The PDK used here is ASAP7 with modified .lib files: the timing, capacitance and power values were changed, while the .lef, .gds and wire RC files are unchanged. All results below are for the modified .lib, and differ from what the original PDK gives.

===== src/rtl/load_store_unit.sv =====
// Load/store unit: RV32I byte/half/word accesses over a word-only data memory.
// Build with MISALIGN_TRAP_EN defined to reject misaligned accesses instead of aligning them.
module load_store_unit #(
    parameter int MEM_ADDR_W = 8
) (
    input  logic                  sysclk,
    input  logic                  rst_n,
    input  logic                  req_valid,
    output logic                  req_ready,
    input  logic                  req_we,
    input  logic [2:0]            req_funct3,
    input  logic [31:0]           req_addr,
    input  logic [31:0]           req_wdata,
    output logic                  resp_valid,
    input  logic                  resp_ready,
    output logic [31:0]           resp_data,
    output logic                  resp_err,
    output logic [MEM_ADDR_W-1:0] mem_addr,
    output logic                  mem_re,
    output logic                  mem_we,
    output logic [31:0]           mem_wdata,
    input  logic [31:0]           mem_rdata,
    output logic                  busy
);

    typedef enum logic [1:0] {IDLE, READ, WRITE, RESP} state_t;

    state_t                  state;
    logic [1:0]              off_q;
    logic [2:0]              funct3_q;
    logic                    we_q;
    logic [31:0]             wdata_q;

    logic                    illegal;
    logic                    misaligned;
    logic                    reject;
    logic [MEM_ADDR_W-1:0]   eff_addr;
    logic                    unused_addr_bits;

    assign unused_addr_bits = ^req_addr[31:MEM_ADDR_W];

    function automatic logic [31:0] extract_load(input logic [31:0] word,
                                                 input logic [2:0]  f3,
                                                 input logic [1:0]  off);
        logic [7:0]  b;
        logic [15:0] h;
        case (off)
            2'd0:    b = word[7:0];
            2'd1:    b = word[15:8];
            2'd2:    b = word[23:16];
            default: b = word[31:24];
        endcase
        h = off[1] ? word[31:16] : word[15:0];
        case (f3)
            3'b000:  extract_load = {{24{b[7]}}, b};
            3'b001:  extract_load = {{16{h[15]}}, h};
            3'b100:  extract_load = {24'h0, b};
            3'b101:  extract_load = {16'h0, h};
            default: extract_load = word;
        endcase
    endfunction

    function automatic logic [31:0] merge_store(input logic [31:0] word,
                                                input logic [31:0] wdata,
                                                input logic [1:0]  size,
                                                input logic [1:0]  off);
        merge_store = word;
        case (size)
            2'b00: begin
                case (off)
                    2'd0:    merge_store[7:0]   = wdata[7:0];
                    2'd1:    merge_store[15:8]  = wdata[7:0];
                    2'd2:    merge_store[23:16] = wdata[7:0];
                    default: merge_store[31:24] = wdata[7:0];
                endcase
            end
            2'b01: begin
                if (off[1])
                    merge_store[31:16] = wdata[15:0];
                else
                    merge_store[15:0]  = wdata[15:0];
            end
            default: merge_store = wdata;
        endcase
    endfunction

    // Stores only exist for byte/half/word; the unsigned encodings are load-only.
    always_comb begin
        illegal = 1'b1;
        case (req_funct3)
            3'b000, 3'b001, 3'b010: illegal = 1'b0;
            3'b100, 3'b101:         illegal = req_we;
            default:                illegal = 1'b1;
        endcase
    end

`ifdef MISALIGN_TRAP_EN
    assign misaligned = ((req_funct3[1:0] == 2'b01) && req_addr[0]) ||
                        ((req_funct3[1:0] == 2'b10) && (req_addr[1:0] != 2'b00));
    assign eff_addr   = req_addr[MEM_ADDR_W-1:0];
`else
    assign misaligned = 1'b0;

    always_comb begin
        eff_addr = req_addr[MEM_ADDR_W-1:0];
        if (req_funct3[1:0] == 2'b01)
            eff_addr[0] = 1'b0;
        else if (req_funct3[1:0] == 2'b10)
            eff_addr[1:0] = 2'b00;
    end
`endif

    assign reject = illegal | misaligned;

    // Every output is a register so mem_we drops the instant rst_n falls,
    // cancelling a write the memory has not yet taken on the falling edge.
    always_ff @(posedge sysclk or negedge rst_n) begin
        if (!rst_n) begin
            state      <= IDLE;
            req_ready  <= 1'b1;
            busy       <= 1'b0;
            resp_valid <= 1'b0;
            resp_data  <= 32'h0;
            resp_err   <= 1'b0;
            mem_re     <= 1'b0;
            mem_we     <= 1'b0;
            mem_addr   <= '0;
            mem_wdata  <= 32'h0;
            off_q      <= 2'b00;
            funct3_q   <= 3'b000;
            we_q       <= 1'b0;
            wdata_q    <= 32'h0;
        end else begin
            case (state)
                IDLE: begin
                    if (req_valid) begin
                        off_q     <= eff_addr[1:0];
                        funct3_q  <= req_funct3;
                        we_q      <= req_we;
                        wdata_q   <= req_wdata;
                        req_ready <= 1'b0;
                        busy      <= 1'b1;
                        if (reject) begin
                            state      <= RESP;
                            resp_valid <= 1'b1;
                            resp_err   <= 1'b1;
                            resp_data  <= 32'h0;
                        end else if (req_we && (req_funct3 == 3'b010)) begin
                            state     <= WRITE;
                            mem_addr  <= {eff_addr[MEM_ADDR_W-1:2], 2'b00};
                            mem_we    <= 1'b1;
                            mem_wdata <= req_wdata;
                        end else begin
                            state    <= READ;
                            mem_addr <= {eff_addr[MEM_ADDR_W-1:2], 2'b00};
                            mem_re   <= 1'b1;
                        end
                    end
                end
                READ: begin
                    mem_re <= 1'b0;
                    if (we_q) begin
                        state     <= WRITE;
                        mem_we    <= 1'b1;
                        mem_wdata <= merge_store(mem_rdata, wdata_q, funct3_q[1:0], off_q);
                    end else begin
                        state      <= RESP;
                        resp_valid <= 1'b1;
                        resp_err   <= 1'b0;
                        resp_data  <= extract_load(mem_rdata, funct3_q, off_q);
                    end
                end
                WRITE: begin
                    mem_we     <= 1'b0;
                    state      <= RESP;
                    resp_valid <= 1'b1;
                    resp_err   <= 1'b0;
                    resp_data  <= 32'h0;
                end
                RESP: begin
                    if (resp_ready) begin
                        state      <= IDLE;
                        resp_valid <= 1'b0;
                        resp_data  <= 32'h0;
                        resp_err   <= 1'b0;
                        req_ready  <= 1'b1;
                        busy       <= 1'b0;
                    end
                end
                default: state <= IDLE;
            endcase
        end
    end

endmodule

===== config.mk =====
export PLATFORM = asap7
export DESIGN_NAME = load_store_unit
export DESIGN_NICKNAME = d
export VERILOG_FILES = /design/src/rtl/load_store_unit.sv
export SDC_FILE = /design/constraint.sdc
export NUM_CORES = 1
export LEC_CHECK = 0
export BC_NLDM_LIB_FILES = /design/modified/asap7sc7p5t_AO_RVT_FF_nldm_211120.lib /design/modified/asap7sc7p5t_INVBUF_RVT_FF_nldm_220122.lib /design/modified/asap7sc7p5t_OA_RVT_FF_nldm_211120.lib /design/modified/asap7sc7p5t_SIMPLE_RVT_FF_nldm_211120.lib /design/modified/asap7sc7p5t_SEQ_RVT_FF_nldm_220123.lib
export BUFFER_PORTS_ARGS = -buffer_cell BUFx2_ASAP7_75t_R
export CORE_AREA = 2 2 16.7 16.9
export CORNER = BC
export DETAILED_ROUTE_END_ITERATION = 16
export DIE_AREA = 0 0 18.7 18.9
export PLACE_DENSITY = 0.79
export SETUP_SLACK_MARGIN = 15.0
export SYNTH_ARGS = -nofsm -noshare
export SYNTH_HDL_FRONTEND = slang
export SYNTH_SLANG_ARGS = --single-unit

===== constraint.sdc =====
# times in ps, capacitances in fF
create_clock -name sysclk -period 190 [get_ports sysclk]
set_clock_uncertainty 15 [all_clocks]
set_input_delay 9.5 -clock sysclk [delete_from_list [all_inputs] [get_ports sysclk]]
set_output_delay 9.5 -clock sysclk [all_outputs]
set_load 2 [all_outputs]

===== asap7_excerpts/config.mk =====
# Excerpt of asap7/config.mk
# A value set with ?= is a default, which the design's own settings replace.
export DONT_USE_CELLS          = *x1p*_ASAP7* *xp*_ASAP7*
export DONT_USE_CELLS          += SDF* ICG*
export IO_PLACER_H             ?= M4
export IO_PLACER_V             ?= M5
export MIN_ROUTING_LAYER       ?= M2
export MIN_CLK_ROUTING_LAYER   ?= M4
export MAX_ROUTING_LAYER       ?= M7

===== asap7_excerpts/tech.lef =====
# Excerpt of asap7/lef/asap7_tech_1x_201209.lef
LAYER M2
  TYPE ROUTING ;
  DIRECTION HORIZONTAL ;
  WIDTH 0.018 ;
  PITCH 0.045 0.036 ;
END M2
LAYER M3
  TYPE ROUTING ;
  DIRECTION VERTICAL ;
  PITCH 0.036 ;
  WIDTH 0.018 ;
END M3
LAYER M4
  TYPE ROUTING ;
  DIRECTION HORIZONTAL ;
  PITCH 0.048 ;
  WIDTH 0.024 ;
END M4
LAYER M5
  TYPE ROUTING ;
  DIRECTION VERTICAL ;
  PITCH 0.048 ;
  WIDTH 0.024 ;
END M5
LAYER M6
  TYPE ROUTING ;
  DIRECTION HORIZONTAL ;
  PITCH 0.064 ;
  WIDTH 0.032 ;
END M6
LAYER M7
  TYPE ROUTING ;
  DIRECTION VERTICAL ;
  PITCH 0.064 ;
  WIDTH 0.032 ;
  TYPE ROUTING ;
  DIRECTION VERTICAL ;
END M7
# Excerpt of asap7/lef/asap7sc7p5t_28_R_1x_220121a.lef
SITE asap7sc7p5t
  CLASS CORE ;
  SIZE 0.054 BY 0.270 ;
END asap7sc7p5t

===== asap7_excerpts/setRC.tcl =====
# Excerpt of asap7/setRC.tcl
# Resistance in kohm and capacitance in fF, per um of wire. Final timing uses extracted values instead.
set_layer_rc -layer M2 -resistance 4.62311E-02 -capacitance 1.84542E-01
set_layer_rc -layer M3 -resistance 3.63251E-02 -capacitance 1.53955E-01
set_layer_rc -layer M4 -resistance 2.03083E-02 -capacitance 1.89434E-01
set_layer_rc -layer M5 -resistance 1.93005E-02 -capacitance 1.71593E-01
set_layer_rc -layer M6 -resistance 1.18619E-02 -capacitance 1.76146E-01
set_layer_rc -layer M7 -resistance 1.25311E-02 -capacitance 1.47030E-01
set_wire_rc -signal -resistance 3.23151E-02 -capacitance 1.73323E-01
set_wire_rc -clock -resistance 5.13971E-02 -capacitance 1.44549E-01

===== asap7_excerpts/modified/cells.lib =====
/* modified .lib (not the original values) */
/* An excerpt, not the whole library; the values are the modified ones that the flow read. It holds,
   for a selection of cell families, the type with the most total area after synthesis of run 1.
   Some cells of the worst setup path after synthesis of run 1 are included. Delay tables are given
   for some arcs of that path, cut to the rows and columns near its slews and loads. Where several
   tables fit an arc's edges, the slowest sets its delay; tables that set no delay on this path are
   left out. Further tables are examples, with their first few index points only. All files have the
   units and conditions of the first. Other cells, attributes and tables are omitted. */
/* /design/modified/asap7sc7p5t_AO_RVT_FF_nldm_211120.lib (modified) */
library (asap7sc7p5t_AO_RVT_FF_nldm_211120) {
  delay_model : table_lookup;
  capacitive_load_unit (1,ff);
  leakage_power_unit : "1pW";
  time_unit : "1ps";
  voltage_unit : "1V";
  input_threshold_pct_fall : 50;
  input_threshold_pct_rise : 50;
  nom_voltage : 0.77;
  output_threshold_pct_fall : 50;
  output_threshold_pct_rise : 50;
  slew_lower_threshold_pct_fall : 10;
  slew_lower_threshold_pct_rise : 10;
  slew_upper_threshold_pct_fall : 90;
  slew_upper_threshold_pct_rise : 90;
  lu_table_template (delay_template_7x7_x1) {
    variable_1 : input_net_transition;
    variable_2 : total_output_net_capacitance;
  }
  power_lut_template (power_template_7x7_x1) {
    variable_1 : input_transition_time;
    variable_2 : total_output_net_capacitance;
  }
  cell (AO21x1_ASAP7_75t_R) {
    area : 0.08748;
    leakage_power () {
      value : 78.7345;
    }
    pin (Y) {
      direction : output;
      function : "(A1 * A2) + (B)";
      timing () {
        related_pin : "A1";
        timing_sense : positive_unate;
        timing_type : combinational;
        cell_rise (delay_template_7x7_x1) {
          index_1 ("5, 10");
          index_2 ("0.72, 1.44, 2.88");
          values ( \
            "9.59829, 11.369, 14.5405", \
            "10.2817, 12.0553, 15.2226" \
          );
        }
      }
      internal_power () {
        related_pin : "B";
        when : "(!A1 * !A2)";
        rise_power (power_template_7x7_x1) {
          index_1 ("5, 10");
          index_2 ("0.72, 1.44, 2.88");
          values ( \
            "0.151967, 0.159116, 0.165316", \
            "0.14467, 0.150553, 0.15697" \
          );
        }
      }
    }
    pin (A1) {
      direction : input;
      capacitance : 0.582808;
    }
    pin (A2) {
      direction : input;
      capacitance : 0.596123;
    }
    pin (B) {
      direction : input;
      capacitance : 0.596395;
    }
  }
}
/* /design/modified/asap7sc7p5t_INVBUF_RVT_FF_nldm_220122.lib (modified) */
library (asap7sc7p5t_INVBUF_RVT_FF_nldm_211120) {
  lu_table_template (delay_template_7x7_x1) {
    variable_1 : input_net_transition;
    variable_2 : total_output_net_capacitance;
  }
  cell (BUFx2_ASAP7_75t_R) {
    area : 0.0729;
    leakage_power () {
      value : 94.8067;
    }
    pin (Y) {
      direction : output;
      function : "A";
    }
    pin (A) {
      direction : input;
      capacitance : 0.721303;
    }
  }
  cell (BUFx3_ASAP7_75t_R) {
    area : 0.08748;
    pin (Y) {
      direction : output;
      function : "A";
      timing () {
        related_pin : "A";
        timing_sense : positive_unate;
        timing_type : combinational;
        cell_fall (delay_template_7x7_x1) {
          index_1 ("10, 20, 40, 80");
          index_2 ("5.76, 11.52, 23.04");
          values ( \
            "9.59851, 12.1423, 16.9599", \
            "11.2339, 13.7845, 18.5982", \
            "13.7952, 16.3959, 21.2325", \
            "17.3814, 20.0431, 24.9169" \
          );
        }
      }
    }
    pin (A) {
      direction : input;
      capacitance : 0.866891;
    }
  }
  cell (INVx1_ASAP7_75t_R) {
    area : 0.04374;
    leakage_power () {
      value : 45.3365;
    }
    pin (Y) {
      direction : output;
      function : "!A";
      timing () {
        related_pin : "A";
        timing_sense : negative_unate;
        timing_type : combinational;
        cell_rise (delay_template_7x7_x1) {
          index_1 ("5, 10");
          index_2 ("0.72, 1.44, 2.88");
          values ( \
            "4.22141, 5.82654, 8.96965", \
            "5.42272, 7.19338, 10.3223" \
          );
        }
      }
    }
    pin (A) {
      direction : input;
      capacitance : 0.998225;
    }
  }
}
/* /design/modified/asap7sc7p5t_OA_RVT_FF_nldm_211120.lib (modified) */
library (asap7sc7p5t_OA_RVT_FF_nldm_211120) {
  lu_table_template (delay_template_7x7_x1) {
    variable_1 : input_net_transition;
    variable_2 : total_output_net_capacitance;
  }
  power_lut_template (power_template_7x7_x1) {
    variable_1 : input_transition_time;
    variable_2 : total_output_net_capacitance;
  }
  cell (OA211x2_ASAP7_75t_R) {
    area : 0.11664;
    leakage_power () {
      value : 174.693;
    }
    pin (Y) {
      direction : output;
      function : "(A1 * B * C) + (A2 * B * C)";
      timing () {
        related_pin : "C";
        timing_sense : positive_unate;
        timing_type : combinational;
        when : "(A1 * A2 * B)";
        cell_fall (delay_template_7x7_x1) {
          index_1 ("5, 10");
          index_2 ("1.44, 2.88");
          values ( \
            "15.4719, 17.1274", \
            "16.3422, 18.0053" \
          );
        }
      }
      internal_power () {
        related_pin : "C";
        when : "(!A1 * A2 * B)";
        rise_power (power_template_7x7_x1) {
          index_1 ("5, 10, 20");
          index_2 ("1.44, 2.88");
          values ( \
            "0.24429, 0.250676", \
            "0.242024, 0.248194", \
            "0.239212, 0.244425" \
          );
        }
      }
    }
    pin (A1) {
      direction : input;
      capacitance : 0.600694;
    }
    pin (A2) {
      direction : input;
      capacitance : 0.633165;
    }
    pin (B) {
      direction : input;
      capacitance : 0.485089;
    }
    pin (C) {
      direction : input;
      capacitance : 0.49646;
    }
  }
}
/* /design/modified/asap7sc7p5t_SIMPLE_RVT_FF_nldm_211120.lib (modified) */
library (asap7sc7p5t_SIMPLE_RVT_FF_nldm_250407) {
  lu_table_template (delay_template_7x7) {
    variable_1 : input_net_transition;
    variable_2 : total_output_net_capacitance;
  }
  cell (AND2x2_ASAP7_75t_R) {
    area : 0.08748;
    cell_leakage_power : 122.462;
    leakage_power () {
      value : 122.462;
    }
    pin (Y) {
      direction : output;
      function : "(A * B)";
      timing () {
        related_pin : "A";
        timing_sense : positive_unate;
        timing_type : combinational;
        cell_rise (delay_template_7x7) {
          index_1 ("5, 10, 20");
          index_2 ("1.44, 2.88, 5.76");
          values ( \
            "10.4085, 12.1907, 15.2651", \
            "11.1032, 12.8837, 15.9541", \
            "12.3431, 14.133, 17.2125" \
          );
        }
      }
    }
    pin (A) {
      direction : input;
      capacitance : 0.639046;
    }
    pin (B) {
      direction : input;
      capacitance : 0.652022;
    }
  }
  cell (NAND2x1_ASAP7_75t_R) {
    area : 0.08748;
    cell_leakage_power : 110.264;
    leakage_power () {
      value : 110.264;
    }
    pin (Y) {
      direction : output;
      function : "(!A) + (!B)";
      timing () {
        related_pin : "A";
        timing_sense : negative_unate;
        timing_type : combinational;
        cell_rise (delay_template_7x7) {
          index_1 ("5, 10");
          index_2 ("0.72, 1.44, 2.88");
          values ( \
            "4.49787, 5.65918, 7.91659", \
            "5.44851, 6.61676, 8.88954" \
          );
        }
      }
    }
    pin (A) {
      direction : input;
      capacitance : 1.43504;
    }
    pin (B) {
      direction : input;
      capacitance : 1.43713;
    }
  }
  cell (NOR2x1_ASAP7_75t_R) {
    area : 0.08748;
    cell_leakage_power : 44.038;
    leakage_power () {
      value : 44.038;
    }
    pin (Y) {
      direction : output;
      function : "(!A * !B)";
      timing () {
        related_pin : "A";
        timing_sense : negative_unate;
        timing_type : combinational;
        cell_rise (delay_template_7x7) {
          index_1 ("5, 10, 20");
          index_2 ("0.72, 1.44");
          values ( \
            "4.32459, 5.52863", \
            "5.10138, 6.34385", \
            "6.10214, 7.5835" \
          );
        }
      }
    }
    pin (A) {
      direction : input;
      capacitance : 1.31822;
    }
    pin (B) {
      direction : input;
      capacitance : 1.33607;
    }
  }
  cell (OR3x1_ASAP7_75t_R) {
    area : 0.08748;
    cell_leakage_power : 70.6225;
    leakage_power () {
      value : 70.6225;
    }
    pin (Y) {
      direction : output;
      function : "(A) + (B) + (C)";
      timing () {
        related_pin : "C";
        timing_sense : positive_unate;
        timing_type : combinational;
        cell_fall (delay_template_7x7) {
          index_1 ("5, 10");
          index_2 ("2.88, 5.76");
          values ( \
            "22.0568, 28.1831", \
            "22.7891, 28.9199" \
          );
        }
      }
    }
    pin (A) {
      direction : input;
      capacitance : 0.764823;
    }
    pin (B) {
      direction : input;
      capacitance : 0.717429;
    }
    pin (C) {
      direction : input;
      capacitance : 0.756134;
    }
  }
  cell (TIEHIx1_ASAP7_75t_R) {
    area : 0.04374;
    cell_leakage_power : 0.925385;
    leakage_power () {
      value : 0.925385;
    }
    pin (H) {
      direction : output;
      function : "1";
    }
  }
  cell (XNOR2x2_ASAP7_75t_R) {
    area : 0.16038;
    cell_leakage_power : 231.548;
    leakage_power () {
      value : 231.548;
    }
    pin (Y) {
      direction : output;
      function : "(A * B) + (!A * !B)";
      timing () {
        related_pin : "A";
        timing_sense : non_unate;
        timing_type : combinational;
        cell_rise (delay_template_7x7) {
          index_1 ("5, 10");
          index_2 ("1.44, 2.88");
          values ( \
            "17.2103, 19.0922", \
            "18.1693, 20.0557" \
          );
        }
      }
    }
    pin (A) {
      direction : input;
      capacitance : 1.08224;
    }
    pin (B) {
      direction : input;
      capacitance : 1.01434;
    }
  }
}
/* /design/modified/asap7sc7p5t_SEQ_RVT_FF_nldm_220123.lib (modified) */
library (asap7sc7p5t_SEQ_RVT_FF_nldm_220123) {
  lu_table_template (delay_template_7x7) {
    variable_1 : input_net_transition;
    variable_2 : total_output_net_capacitance;
  }
  power_lut_template (passive_power_template_7x1) {
    variable_1 : input_transition_time;
  }
  cell (DFFASRHQNx1_ASAP7_75t_R) {
    area : 0.37908;
    leakage_power () {
      value : 163.977;
    }
    pin (QN) {
      direction : output;
      function : "IQN";
      timing () {
        related_pin : "CLK";
        timing_sense : non_unate;
        timing_type : rising_edge;
        cell_fall (delay_template_7x7) {
          index_1 ("5, 10");
          index_2 ("2.88, 5.76");
          values ( \
            "24.781, 29.8866", \
            "25.5961, 30.7002" \
          );
        }
      }
    }
    pin (CLK) {
      direction : input;
      capacitance : 0.508184;
      internal_power () {
        when : "(!D * !RESETN * !SETN * !QN)";
        rise_power (passive_power_template_7x1) {
          index_1 ("5, 10");
          values ( \
            "0.31443, 0.30988" \
          );
        }
      }
    }
    pin (D) {
      direction : input;
      capacitance : 0.629663;
    }
    pin (RESETN) {
      direction : input;
      capacitance : 0.810938;
    }
    pin (SETN) {
      direction : input;
      capacitance : 1.1761;
    }
    ff (IQN,IQNN) {
      clear : "!SETN";
      clocked_on : "CLK";
      next_state : "!D";
      preset : "!RESETN";
    }
  }
}

(results with the modified .lib)
* Word level (Yosys, flattened, before mapping)
Index checks and enable logic that the tools add are counted.
** Cells by class
- Eq/ne operators :: 23
- Multiplexer cells :: 51
- Bitwise operators :: 1
- Reductions and logical operators :: 20
** Operators with widths (number)
- $mux 32 :: 8
- $pmux 32 s4 :: 2
- $pmux 32 s2 :: 2
- $mux 16 :: 3
- $mux 8 :: 4
- $pmux 8 s3 :: 1
- $mux 1 :: 18
- $ne 2x2->1 const B :: 8
- $eq 3x3->1 const B :: 4
- $mux 2 :: 5
- $reduce_and 5->1 :: 2
- $eq 2x1->1 const B :: 4
- $eq 2x2->1 const B :: 4
- $pmux 1 s2 :: 4
- $pmux 1 s4 :: 2
- $pmux 2 s4 :: 1
- $reduce_and 4->1 :: 2
- $eq 3x1->1 const B :: 2
- $logic_not 2->1 :: 3
- $logic_not 3->1 :: 2
- $reduce_and 3->1 :: 2
- $reduce_or 3->1 :: 2
- $reduce_and 2->1 :: 2
- $reduce_bool 2->1 :: 2
- 6 further kinds :: 6
** Word-level totals
- Register bits :: 116
- Output and inout bits :: 78

* Logic depth before layout (Yosys ltp)
Gate-level depths: netlist of run 1.
- Depth in word-level cells :: 6
- Mapped depth :: 8
- Gate-level depth less buffers :: 5

* Worst setup path before layout of run 1
OpenSTA, ideal clock, no wires.
- Path kind :: reg-to-reg
- From :: register off_q[1]
- To :: register mem_wdata[20]
- Library setup time :: 7.9 ps
- Arrival time :: 111.3 ps
- Data required time :: 167.1 ps
- Slack :: 55.8 ps
- Stages on the path, launching flop included :: 8
- Buffers on the path :: 3
- Cell sequence :: DFFASRHQNx1 -> BUFx6f -> BUFx6f -> OR3x1 -> BUFx3 -> OA211x2 -> OA211x2 -> OAI22x1
** On the way
- Cells in the longest elaborated chain, start to end :: 5
- Elaborated cells on any way between the ends :: 6
- Those cells by class :: eq/ne (1); mux (5)
** RTL lines
- from (decl) :: RTL line 29 : logic [1:0] off_q;
- from (signal assigned) :: RTL line 137 : off_q <= eff_addr[1:0];
- $eq 2x2->1 :: RTL line 70 : case (off)
- $mux 8 :: RTL line 70
- $pmux 32 s2 * :: RTL line 68 : case (size)
- $mux 32 * :: RTL line 162 : if (we_q) begin
- $pmux 32 s2 * :: RTL line 134 : case (state)
- to (signal assigned) :: RTL line 152 : mem_wdata <= req_wdata;
- to (signal assigned) :: RTL line 165 : mem_wdata <= merge_store(mem_rdata, wdata_q, funct3_q[1:0], off_q);
- to (decl) :: RTL line 21 : output logic [31:0] mem_wdata,
Mark *: on every way between the ends. The rest lies on a longest branch, timed or not. The select of a mux whose other input is x is not followed.
A chain may end at the register's enable or synchronous reset.

* Worst setup path after layout of run 1
- From :: register state[0]
- To :: register mem_wdata[30]
** On the way
- Cells in the longest elaborated chain, start to end :: 3
- Elaborated cells on any way between the ends :: 9
- Those cells by class :: eq/ne (5); mux (1); reduce/logical (3)
** RTL lines
- from (decl) :: RTL line 28 : state_t state;
- from (signal assigned) :: RTL line 119 : state <= IDLE;
- from (signal assigned) :: RTL line 144 : state <= RESP;
- from (signal assigned) :: RTL line 149 : state <= WRITE;
- $eq 2x1->1 / $logic_not 2->1 (equally long branches) :: RTL line 134
- $ne 2x2->1 (no source line) / $reduce_bool 2->1 (equally long branches)
- $reduce_and 5->1 (no source line)
Several ways; a longest one is shown, not always the timed one.

* Use of the excerpt's cells after synthesis of run 1
** Instances and area
- DFFASRHQNx1 :: number 116, area of all instances 43.973 um2
- AO21x1 :: number 110, area of all instances 9.623 um2
- OA211x2 :: number 55, area of all instances 6.415 um2
- INVx1 :: number 115, area of all instances 5.030 um2
- OR3x1 :: number 46, area of all instances 4.024 um2
- BUFx2 :: number 54, area of all instances 3.937 um2
- NOR2x1 :: number 38, area of all instances 3.324 um2
- AND2x2 :: number 34, area of all instances 2.974 um2
- NAND2x1 :: number 34, area of all instances 2.974 um2
- BUFx3 :: number 5, area of all instances 0.437 um2
- XNOR2x2 :: number 1, area of all instances 0.160 um2
- TIEHIx1 :: number 1, area of all instances 0.044 um2
- types not in the excerpt (17) :: number 191, area of all instances 22.249 um2
- all cells :: number 800, area of all instances 105.166 um2

* Slew, load and delay along the worst setup path after synthesis of run 1
OpenSTA, ideal clock, no wires.
** Launch
- Path kind :: reg-to-reg
- Clock arrival at the launching flip-flop :: 0.0 ps
** Arc by arc
- DFFASRHQNx1 :: pins CLK to QN, transitions rise to fall, input transition 0.0 ps, output load 3.59 fF, arc delay 25.2 ps
- BUFx6f :: pins A to Y, transitions fall to fall, input transition 16.0 ps, output load 8.10 fF, arc delay 9.5 ps
- BUFx6f :: pins A to Y, transitions fall to fall, input transition 5.6 ps, output load 7.47 fF, arc delay 7.6 ps
- OR3x1 :: pins C to Y, transitions fall to fall, input transition 5.2 ps, output load 4.12 fF, arc delay 24.7 ps
- BUFx3 :: pins A to Y, transitions fall to fall, input transition 20.5 ps, output load 6.86 fF, arc delay 11.8 ps
- OA211x2 :: pins A2 to Y, transitions fall to fall, input transition 7.8 ps, output load 0.49 fF, arc delay 12.1 ps
- OA211x2 :: pins C to Y, transitions fall to fall, input transition 5.0 ps, output load 1.23 fF, arc delay 15.2 ps
- OAI22x1 :: pins B1 to Y, transitions fall to rise, input transition 6.1 ps, output load 0.63 fF, arc delay 5.2 ps
** At the end point
- Arrival time :: 111.3 ps
- Data required time :: 167.1 ps
- Slack :: 55.8 ps

(results with the modified .lib)
==> metrics.md, run 1 <==
| Metric | Value |
|---|---|
| Final period util | `89.61%` |
| Port bufs | `155` |
| Top Usage Layer GRT | `M2` |
| Per-cell routed wire length | `2.194 µm` |
| Htree depth | `4` |
| Mean Syn Cell Area | `0.1315 µm²` |
| Hold Violations, Final | `8` |
| Ratio of cells with drive above 1 in the final layout | `53.31%` |
| Number of global-route vias before repair | `8865` |
| Starting density of the core | `49.29%` |
| Routability Congestion | `0.5723` |
| Worst VDD drop | `14.00 mV` |
| Max-slew violations | `0` |
| CORE AREA | `213.4 µm²` |
| RSZ-0062 raised after global routing | `no` |
| Die H | `18.90 µm` |
| Leakage | `95.53 nW` |
| # rows | `54` |
| Die area | `353.4 µm²` |
| Dpl cells | `1132` |
| Reg-to-reg setup timing slack | `20 ps` |
| Routing usage on M3 | `21.61%` |
| DRC Markers | `0` |
| Drt total wl | `3521 µm` |
| CP Data Required Time | `204 ps` |
| Nets | `1589` |
| CTS clk-pin slew, worst paths | `6 ps` |
| Final Non-Filler Cells | `1605` |
| FF+latch count, synth | `116` |
| Cell depth of the worst flop-to-flop path | `7` |
| Fmax | `5873 MHz` |
| Hold path start | `mem_rdata[21]` |
| Tmin final | `170.3 ps` |
| Count of unique library cells instantiated by Yosys | `29` |
| TritonRoute pass-1 iters | `4` |
| Reg2reg start | `state[0]` |
| Setup TNS | `0 ps` |
| Violated checks | `hold timing` |
| Start point of the critical path | `state[0]` |
| Synthesized area | `105.2 µm²` |
| Clock sink count | `116` |
| Largest net degree at the start of global routing | `84` |
| M2 usage | `22.05%` |
| Worst-Margin Slew | `249.2 ps` |
| Vias | `11010` |
| Worst Hold Class | `primary input to flip-flop` |
| Setup crit end kind | `flip-flop` |
| Hold Path Sink | `mem_wdata[21]` |
| Max clock buf depth | `2` |
| Status | `finished with violations` |
| CP Launch Type | `flip-flop` |
| Kind of critical path | `flip-flop to flip-flop` |
| Dpl hpwl | `2088 µm` |
| GRT Total Usage | `10.49%` |
| Via-per-instance ratio | `6.860` |
| I/O pin cnt | `182` |
| Cell count after synthesis | `800` |
| Layout area overhead | `50.34%` |
| Post-synthesis sequential area ratio | `41.81%` |
| Setup violators final | `0` |
| Grt M4 use | `4.302%` |
| Clock Root Buffer | `BUFx4` |
| ANT cells | `0` |
| CTS tree | `done` |
| YS warnings | `1` |
| WHS | `-0.9060 ps` |
| CP Max Fanout | `26` |
| Worst skew pair latency | `39 ps` |
| Reg-to-reg endpoint | `mem_wdata[30]` |
| CTS buffer count | `17` |
| Critical path arrival | `185 ps` |
| Rel. slew slack | `22.12%` |
| Congestion Overflow GR | `0` |
| Hold Path Stages | `7` |
| First-pass GRT wire length | `4769 µm` |
| Die W | `18.70 µm` |
| Drt initial violations | `387` |
| Final ANT Viol Nets | `0` |
| Power density cells | `45950 nW/µm²` |
| Total of max-cap violations | `0` |
-- power breakdown --
group          leakage [nW]  switching [W]  internal (W)
clock network          4.47       0.000433      0.000630
registers              11.2       0.000482       0.00143
logic                  79.8        0.00211       0.00217
-- worst max path at each step --
stage / end / slack (ps) / depth (start not counted)
after floorplan: mem_wdata[20] / 56 / 7
after global placement: mem_wdata[3] / 32 / 5
after detailed placement: mem_wdata[5] / 31 / 5
after CTS: mem_wdata[5] / 22 / 6
after global routing: resp_data[3] / 20 / 7
final: mem_wdata[30] / 20 / 7
-- critical path, cell delays in order (launching register included) --
cell,delay (ps)
DFFASRHQNx1,30
INVx1,23
AO32x2,27
BUFx6f,10
OAI21x1,9
BUFx2,8
OAI22x1,6
BUFx2,8
-- Yosys cell counts --
| library cell | n | area share [%] |
|---|---|---|
| BUFx3 | 5 | 0.42 |
| AND3x1 | 7 | 0.58 |
| OR4x1 | 1 | 0.097 |
| BUFx6f | 3 | 0.42 |
| OA21x2 | 25 | 2.4 |
| OA31x2 | 1 | 0.21 |
| AND2x2 | 34 | 2.8 |
| OR3x1 | 46 | 3.8 |
| OR2x2 | 25 | 2.1 |
| NOR2x1 | 38 | 3.2 |
| NAND2x1 | 34 | 2.8 |
| OAI22x1 | 33 | 4.6 |
| INVx1 | 115 | 4.8 |
| INVx2 | 2 | 0.11 |
| AO221x1 | 3 | 0.42 |
| XNOR2x2 | 1 | 0.15 |
| TIEHIx1 | 1 | 0.042 |
| INVx4 | 1 | 0.083 |
| BUFx2 | 54 | 3.7 |
| BUFx4f | 3 | 0.33 |
| AOI21x1 | 7 | 0.78 |
| AO21x1 | 110 | 9.2 |
| OAI21x1 | 42 | 4.7 |
| OA22x2 | 8 | 1.1 |
| AO32x1 | 28 | 3.1 |
| NOR2x2 | 1 | 0.14 |
| TIELOx1 | 1 | 0.042 |
| DFFASRHQNx1 | 116 | 42 |
| OA211x2 | 55 | 6.1 |
-- per-layer routing --
metal | routed length, µm | up-vias
M1 | - | 4003
M2 | 1018 | 5746
M3 | 1839 | 1110
M4 | 520 | 149
M5 | 142 | 2
M6 | 0 | 0
M7 | 0 | -
-- placed cells by master (no fill, tap or decap), drive strengths merged, types with 33 or more instances in the layout --
master and count:
TIEHI 116, OAI21 42, DFFASRHQN 116, AO21 110, OR3 46, OA211 55
OAI22 33, BUF 637, NOR2 39, INV 127, NAND2 34, AND2 34
-- registers in the layout, indices dropped and copies added, names as in the netlist --
name and cells:
funct3_q 3, mem_we 1, resp_data 32, state 2
off_q 2, mem_addr 6, resp_valid 1, resp_err 1
mem_wdata 32, we_q 1, wdata_q 32, mem_re 1
req_ready 1, busy 1
-- cell families (layout without fill, tap and decap cells) --
kind of cell / Yosys count / in the layout / share of synthesized area [%]
xor+xnor: 1 / 1 / 0.1525
simple gates: 186 / 186 / 15.54
buf+inv: 183 / 764 / 9.885
compound gates: 312 / 312 / 32.52
other cells: 2 / 118 / 0.08318
flops: 116 / 116 / 41.81
-- through the flow --
step / setup WS (ps) / cell area, µm² / hold slack [ps] / total power, W / utilization [%]
5_1_grt: 20.13 / 158.1 / -0.6245 / 0.007442 / 74.10
2_1_floorplan: 55.84 / 110.2 / -19.17 / 0.004825 / -
3_5_place_dp: 30.80 / 121.3 / 3.621 / 0.005421 / 56.85
6_report: 19.74 / 158.1 / -0.9060 / 0.007265 / 74.10
4_1_cts: 21.88 / 142.9 / -28.22 / 0.006838 / 66.97
3_3_place_gp: 32.50 / 121.3 / 3.542 / 0.005392 / 56.85
-- final cells by class --
| type | instances | area (µm²) |
|---|---|---|
| flip-flops and latches | 116 | 43.97 |
| repair buffers | 615 | 45.27 |
| inverters | 118 | 5.234 |
| multi-input cells | 499 | 50.80 |
| well taps | 108 | 3.149 |
| clock buffers | 22 | 4.024 |
| fillers | 923 | 55.26 |
| clock inverters | 9 | 0.4957 |
| tie cells | 118 | 5.161 |
-- repair_timing --
action,CTS,global route
endpoints found under the hold margin,232,206
endpoints found under the setup margin,0,4
resized for setup,0,1
setup buffers,0,0
hold buffers,234,208
Note: power is estimated with default switching activity, not from simulation.
==> inputs of run 2 (changes only) <==
--- a/config.mk
+++ b/config.mk
@@ -11,7 +11,7 @@
 export CORNER = BC
 export DETAILED_ROUTE_END_ITERATION = 16
 export DIE_AREA = 0 0 18.7 18.9
-export PLACE_DENSITY = 0.79
+export PLACE_DENSITY = 0.81
 export SETUP_SLACK_MARGIN = 15.0
 export SYNTH_ARGS = -nofsm -noshare
 export SYNTH_HDL_FRONTEND = slang
(results with the modified .lib)
==> run 2 against run 1 <==
The run now ends clean. Utilization down 0.25 points. Worst setup slack worse by 7.2 ps. Register-to-register slack worse by 7 ps. Hold slack better by 1.8 ps. Sequential share of layout area up 0.093 points. Final area down 0.33%. Critical endpoint is now wdata_q[28]. Largest cell class unchanged.
==> metrics.md, run 2 (synthesis gave the netlist of run 1 again) <==
| Metric | Value |
|---|---|
| Status | `finished clean` |
| Max clock buf depth | `2 (unchanged)` |
| Congestion Overflow GR | `0 (unchanged)` |
| Seq. cell area | `43.97 µm² (unchanged)` |
| Final ANT Viol Nets | `0 (unchanged)` |
| I/O pin cnt | `182 (unchanged)` |
| Via-per-instance ratio | `6.884 (+0.36%)` |
| Fmax | `5636 MHz (-4.0%)` |
| Drt initial violations | `389 (+0.52%)` |
| Commonest non-fill, non-tap cell in the layout | `BUFx2` |
| Clock sink count | `116 (unchanged)` |
| Drt total wl | `3580 µm (+1.7%)` |
| Final Instance Area | `157.6 µm² (-0.33%)` |
| Die H | `18.90 µm (unchanged)` |
| Biggest regs | `mem_wdata: 32 flops, resp_data: 32 flops, wdata_q: 32 flops` |
| Port bufs | `155 (unchanged)` |
| Kind of critical path | `flip-flop to flip-flop` |
| Routability Congestion | `0.5853 (+2.3%)` |
| CTS clk-pin slew, worst paths | `6 ps (about the same)` |
| Nets | `1581 (-0.50%)` |
| First-pass GRT wire length | `4785 µm (+0.34%)` |
| Starting density of the core | `49.29% (unchanged)` |
| Leakage | `95.25 nW (-0.30%)` |
| Setup Buffers After CTS | `0 (unchanged)` |
| Most frequent cells in the layout | `BUFx2 (589), INVx1 (119), DFFASRHQNx1 (116), TIEHIx1 (116), AO21x1 (110)` |
| Final period util | `93.38% (+3.8 points)` |
| Htree depth | `4 (unchanged)` |
| CTS tree | `done` |
| Max-slew violations | `0 (unchanged)` |
| TritonRoute pass-1 iters | `4 (unchanged)` |
| Number of global-route vias before repair | `8941 (+0.86%)` |
| Fillcell total | `928 (+0.54%)` |
| Dpl hpwl | `2100 µm (+0.59%)` |
| Post-CTS Hold Fix Bufs | `236 (+0.85%)` |
| Placed Area | `121.6 µm² (+0.24%)` |
| Worst skew pair latency | `34 ps (-5 ps)` |
| Setup violators final | `0 (unchanged)` |
| Overall Power | `0.007244 W (-0.29%)` |
| Setup crit end kind | `flip-flop` |
| Die W | `18.70 µm (unchanged)` |
| CORE AREA | `213.4 µm² (unchanged)` |
| Total of max-cap violations | `0 (unchanged)` |
| Worst Hold Class | `primary input to flip-flop` |
| Worst-Margin Slew | `202.4 ps (-46.85 ps)` |
| Per-cell routed wire length | `2.240 µm (+2.1%)` |
| CP Max Fanout | `78 (+200%)` |
| DRC Markers | `0 (unchanged)` |
| CP Data Required Time | `200 ps (-4 ps)` |
| Clock Root Buffer | `BUFx4` |
| # rows | `54 (unchanged)` |
| GRT Total Usage | `10.54% (+0.052 points)` |
| RSZ-0062 raised after global routing | `no` |
| # resized after CTS | `0 (unchanged)` |
| CTS buffer count | `17 (unchanged)` |
| Die area | `353.4 µm² (unchanged)` |
| Power density cells | `45970 nW/µm² (about the same)` |
| Setup TNS | `0 ps (unchanged)` |
| Vias | `11000 (-0.082%)` |
| Layout area overhead | `49.84%` |
| Rel. slew slack | `36.76% (+15 points)` |
| Critical path arrival | `188 ps (+3 ps)` |
| Largest net degree at the start of global routing | `79 (-6.0%)` |
| ANT cells | `0 (unchanged)` |
| Hold Violations, Final | `0 (-8)` |
| Tmin final | `177.4 ps (+7.171 ps)` |
| Ratio of cells with drive above 1 in the final layout | `53.02% (-0.29 points)` |
| CP Launch Type | `flip-flop` |
| Worst VDD drop | `16.19 mV (+16%)` |
| Multi-input logic area | `50.74 µm² (-0.11%)` |
[run 2: final timing paths]
path	start	end	slack, ps	depth (start not counted)
setup / recovery	state[1]	wdata_q[28]	13	3
hold / removal	mem_rdata[26]	resp_data[26]	0.9	5
setup reg to reg	state[1]	wdata_q[28]	13	3
max in group asynchronous	rst_n	req_ready	111	8
min in group asynchronous	rst_n	wdata_q[8]	4	7
hold reg to reg	mem_wdata[24]	mem_wdata[24]	12	2
[run 2: metrics by stage]
stage	cells	setup slack [ps]	util, %	hold WS (ps)
5_1_grt	1598	17.08	73.86	-0.03269
4_1_cts	1402	31.65	67.16	-27.69
3_5_place_dp	1134	36.49	56.99	3.609
2_1_floorplan	916	55.84	-	-19.17
3_3_place_gp	1134	37.54	56.99	3.529
6_report	1598	12.57	73.86	0.9435
[run 2: power by group]
part	total, W	internal (W)	switching [W]
registers	0.00193	0.00143	0.000495
clock network	0.00104	0.000615	0.000428
logic	0.00427	0.00216	0.00211
total	0.00724	0.00421	0.00303
[run 2: layer usage]
metal	vias up	routed length, µm	GRT usage, %
M6	0	0	0
M1	3988	-	-
M3	1090	1876	21.24
M7	-	0	0
M5	0	157	3.734
M2	5767	1015	22.44
M4	156	531	4.213
[run 2: area by class of cell]
cell class / instances / share of cell area, %
Tap cell: 108 / 1.999
Clock inverter: 10 / 0.3423
Inverter: 118 / 3.322
Timing Repair Buffer: 607 / 28.45
Sequential cell: 116 / 27.91
Clock buffer: 22 / 2.507
Tie cell: 118 / 3.275
Multi-Input combinational cell: 499 / 32.20
[run 2: worst max-delay path, cell delays in order (launching register included)]
cell         delay, ps
DFFASRHQNx1         35
AND3x2              20
BUFx6f              11
AO21x1              23
==> inputs of run 3 (changes only) <==
--- a/config.mk
+++ b/config.mk
@@ -5,13 +5,14 @@
 export SDC_FILE = /design/constraint.sdc
 export NUM_CORES = 1
 export LEC_CHECK = 0
+export ABC_AREA = 1
 export BC_NLDM_LIB_FILES = /design/modified/asap7sc7p5t_AO_RVT_FF_nldm_211120.lib /design/modified/asap7sc7p5t_INVBUF_RVT_FF_nldm_220122.lib /design/modified/asap7sc7p5t_OA_RVT_FF_nldm_211120.lib /design/modified/asap7sc7p5t_SIMPLE_RVT_FF_nldm_211120.lib /design/modified/asap7sc7p5t_SEQ_RVT_FF_nldm_220123.lib
 export BUFFER_PORTS_ARGS = -buffer_cell BUFx2_ASAP7_75t_R
-export CORE_AREA = 2 2 16.7 16.9
+export CORE_AREA = 2 2 17.8 18
 export CORNER = BC
 export DETAILED_ROUTE_END_ITERATION = 16
-export DIE_AREA = 0 0 18.7 18.9
-export PLACE_DENSITY = 0.81
+export DIE_AREA = 0 0 19.8 20
+export PLACE_DENSITY = 0.8
 export SETUP_SLACK_MARGIN = 15.0
 export SYNTH_ARGS = -nofsm -noshare
 export SYNTH_HDL_FRONTEND = slang
(results with the modified .lib)
==> run 3 against run 2 <==
Worst setup slack better by 7.5 ps. Critical path type unchanged. First-iteration DRC count decreased by 42%. Sequential share of layout area is 2.8 points lower. Critical path depth up 7. Combinational power is 30% higher. Non-clock buffer count up 12. Routed wire length increased by 3.3%. Area after synthesis up 16%. Die area grew 12%.
==> metrics.md, run 3 <==
| Metric | Value |
|---|---|
| First-pass GRT wire length | `5241 µm (+9.5%)` |
| Layout area overhead | `43.28%` |
| Drt total wl | `3698 µm (+3.3%)` |
| DRC Markers | `0 (unchanged)` |
| WL M2 | `1132 µm (+12%)` |
| Crit-path cells | `BUFx6f -> NAND2x1 -> INVx1 -> BUFx3 -> OA21x2 -> BUFx2 -> AOI211x1 -> BUFx2 -> OAI21x1 -> BUFx2` |
| CP Max Fanout | `43 (-45%)` |
| Worst path slowest cell | `DFFASRHQNx1` |
| Seq. cell area | `43.97 µm² (unchanged)` |
| CTS clk-pin slew, worst paths | `6 ps (about the same)` |
| Setup TNS | `0 ps (unchanged)` |
| CTS tree | `done` |
| CORE AREA | `246.1 µm² (+15%)` |
| Ratio of cells with drive above 1 in the final layout | `48.15% (-4.9 points)` |
| Routability Congestion | `0.5963 (+1.9%)` |
| Kind of critical path | `flip-flop to flip-flop` |
| CTS buffer count | `17 (unchanged)` |
| Largest net degree at the start of global routing | `44 (-44%)` |
| Nets | `1710 (+8.2%)` |
| Leakage | `108.6 nW (+14%)` |
| Dpl hpwl | `2409 µm (+15%)` |
| Rel. slew slack | `71.31% (+35 points)` |
| Per-cell routed wire length | `2.133 µm (-4.8%)` |
| CP dominant cell by count | `BUFx2` |
| Final period util | `89.42% (-4.0 points)` |
| YS warnings | `1 (unchanged)` |
| Hold path start | `mem_rdata[18]` |
| # rows | `58 (+7.4%)` |
| Post-synth ARST share | `100.0% (unchanged)` |
| Power density cells | `48770 nW/µm² (+6.1%)` |
| Setup violators final | `0 (unchanged)` |
| Port bufs | `155 (unchanged)` |
| Post-synth top cells | `OAI21x1 (155), INVx1 (121), DFFASRHQNx1 (116)` |
| Count of unique library cells instantiated by Yosys | `28 (-3.4%)` |
| Cell depth of the worst flop-to-flop path | `10 (+7)` |
| Worst skew pair latency | `37 ps (+3 ps)` |
| Setup crit end kind | `flip-flop` |
| Die W | `19.80 µm (+5.9%)` |
| DR WL M4 | `457 µm (-14%)` |
| Status | `finished clean` |
| Final ANT Viol Nets | `0 (unchanged)` |
| Max clock buf depth | `2 (unchanged)` |
| Reg-to-reg setup timing slack | `20 ps (+8 ps)` |
| CP Launch Type | `flip-flop` |
| Max-slew violations | `0 (unchanged)` |
| CP Data Required Time | `202 ps (+2 ps)` |
| Hold Path Stages | `7 (+2)` |
| I/O pin cnt | `182 (unchanged)` |
| Most frequent cells in the layout | `BUFx2 (580), OAI21x1 (155), INVx1 (122)` |
| M3 wire len | `1958 µm (+4.4%)` |
| Post-synth top flop | `DFFASRHQNx1` |
| Top-area cell type share of the netlist area | `36.02% (-5.8 points)` |
| Synthesized area | `122.1 µm² (+16%)` |
| Slowest Stage Delay on Critical Path | `28 ps (-7 ps)` |
| Mean Syn Cell Area | `0.1326 µm² (+0.84%)` |
| Critical path arrival | `182 ps (-6 ps)` |
| Htree depth | `4 (unchanged)` |
| Commonest non-fill, non-tap cell in the layout | `BUFx2` |
| Count leader, synth | `OAI21x1` |
| Worst slack, placed | `30.27 ps (-6.224 ps)` |
| Dpl cells | `1275 (+12%)` |
| Tmin final | `169.9 ps (-7.526 ps)` |
| Clock Root Buffer | `BUFx4` |
| Post-synth top area cell | `DFFASRHQNx1` |
| Final Non-Filler Cells | `1734 (+8.5%)` |
| Congestion Overflow GR | `0 (unchanged)` |
| Vias | `11230 (+2.1%)` |
| Reg-to-reg endpoint | `mem_wdata[9]` |
| Post-synthesis sequential area ratio | `36.02% (-5.8 points)` |
| Hold Violations, Final | `0 (unchanged)` |
| Fmax | `5886 MHz (+4.4%)` |
| Top cells by area, synth | `DFFASRHQNx1 (36%), OAI21x1 (15%), NOR2x1 (8.2%)` |
| Reg2reg start | `funct3_q[1]` |
| # resized after CTS | `0 (unchanged)` |
| RSZ-0062 raised after global routing | `no` |
| Drt initial violations | `225 (-42%)` |
| Cell count after synthesis | `921 (+15%)` |
| Hold Path Sink | `mem_wdata[18]` |
| FF+latch count, synth | `116 (unchanged)` |
| TritonRoute pass-1 iters | `4 (unchanged)` |
| Die H | `20 µm (+5.8%)` |
| Biggest regs | `mem_wdata: 32 flops, resp_data: 32 flops, wdata_q: 32 flops` |
| Critical path buffers and inverters | `6 (+5)` |
| Final worst slack | `20.10 ps (+7.526 ps)` |
| Number of global-route vias before repair | `9633 (+7.7%)` |
| Via-per-instance ratio | `6.476 (-5.9%)` |
| Die area | `396.0 µm² (+12%)` |
| Multi-input logic area | `66.02 µm² (+30%)` |
| Clock sink count | `116 (unchanged)` |
| Worst-Margin Slew | `91.82 ps (-110.5 ps)` |
| Worst VDD drop | `14.61 mV (-9.7%)` |
| GRT Total Usage | `10.30% (-0.24 points)` |
| Fillcell total | `1110 (+20%)` |
| Starting density of the core | `49.61% (+0.33 points)` |
| ANT cells | `0 (unchanged)` |
| Total of max-cap violations | `0 (unchanged)` |
| Worst Hold Class | `primary input to flip-flop` |
| Crit-path leading delay family | `buffers and inverters` |
[run 3: metrics by stage]
step / hold slack (ps) / util (%) / area [µm²] / total power, W
3_3_place_gp: 3.519 / 56.55 / 139.2 / 0.006555
6_report: 0.1919 / 71.09 / 174.9 / 0.008532
5_1_grt: 0.2635 / 71.09 / 174.9 / 0.008770
3_5_place_dp: 3.597 / 56.55 / 139.2 / 0.006606
4_1_cts: -16.85 / 66.24 / 163.0 / 0.008293
2_1_floorplan: -19.17 / - / 127.2 / 0.005979
[run 3: worst register-to-register path, stage delays in order (launching register included)]
cell and delay, ps:
DFFASRHQNx1 28, BUFx6f 16, NAND2x1 20, INVx1 16
BUFx3 15, OA21x2 15, BUFx2 7, AOI211x1 10
BUFx2 9, OAI21x1 5, BUFx2 7
[run 3: what timing repair did]
| item | in CTS | in global routing |
|---|---|---|
| hold buffers | 265 | 160 |
| endpoints found under the hold margin | 201 | 89 |
| setup buffers | 0 | 3 |
| setup endpoints to repair | 0 | 5 |
[run 3: how the worst max path moves through the flow]
| stage | slack, ps | depth (start not counted) | start | endpoint |
|---|---|---|---|---|
| floorplan | 67 | 8 | state[1] | mem_wdata[9] |
| global placement | 32 | 7 | state[1] | mem_wdata[1] |
| detailed placement | 30 | 7 | state[1] | mem_wdata[1] |
| CTS | 25 | 10 | funct3_q[1] | mem_wdata[8] |
| global route | 14 | 10 | funct3_q[1] | mem_wdata[9] |
| finish | 20 | 10 | funct3_q[1] | mem_wdata[9] |
[run 3: kinds of logic after synthesis]
logic type | synth area share [%]
buf+inv | 9.840
flops | 36.02
other cells | 0.07165
simple gates | 25.09
compound gates | 28.98
[run 3: routing by layer]
layer	part of all wire [%]	up-vias	global-route usage [%]
M1	-	4222	-
M2	31	5960	22.07
M3	53	918	21.87
M4	12	130	3.019
M5	4.1	0	3.047
M6	0	0	0
M7	0	-	0
[run 3: area by class of cell]
type | count | share of cell area, %
multi-input combinational | 607 | 37.74
timing repair buffer | 619 | 26.35
sequential | 116 | 25.14
inverter | 127 | 3.292
tie | 118 | 2.950
clock buffer | 20 | 2.175
tap | 116 | 1.934
clock inverter | 11 | 0.4167
[run 3: report_power, final]
part	internal (W)	switching, W
sequential	0.00144	0.000467
clock	0.000613	0.000458
combinational	0.00225	0.00330
total	0.00431	0.00422
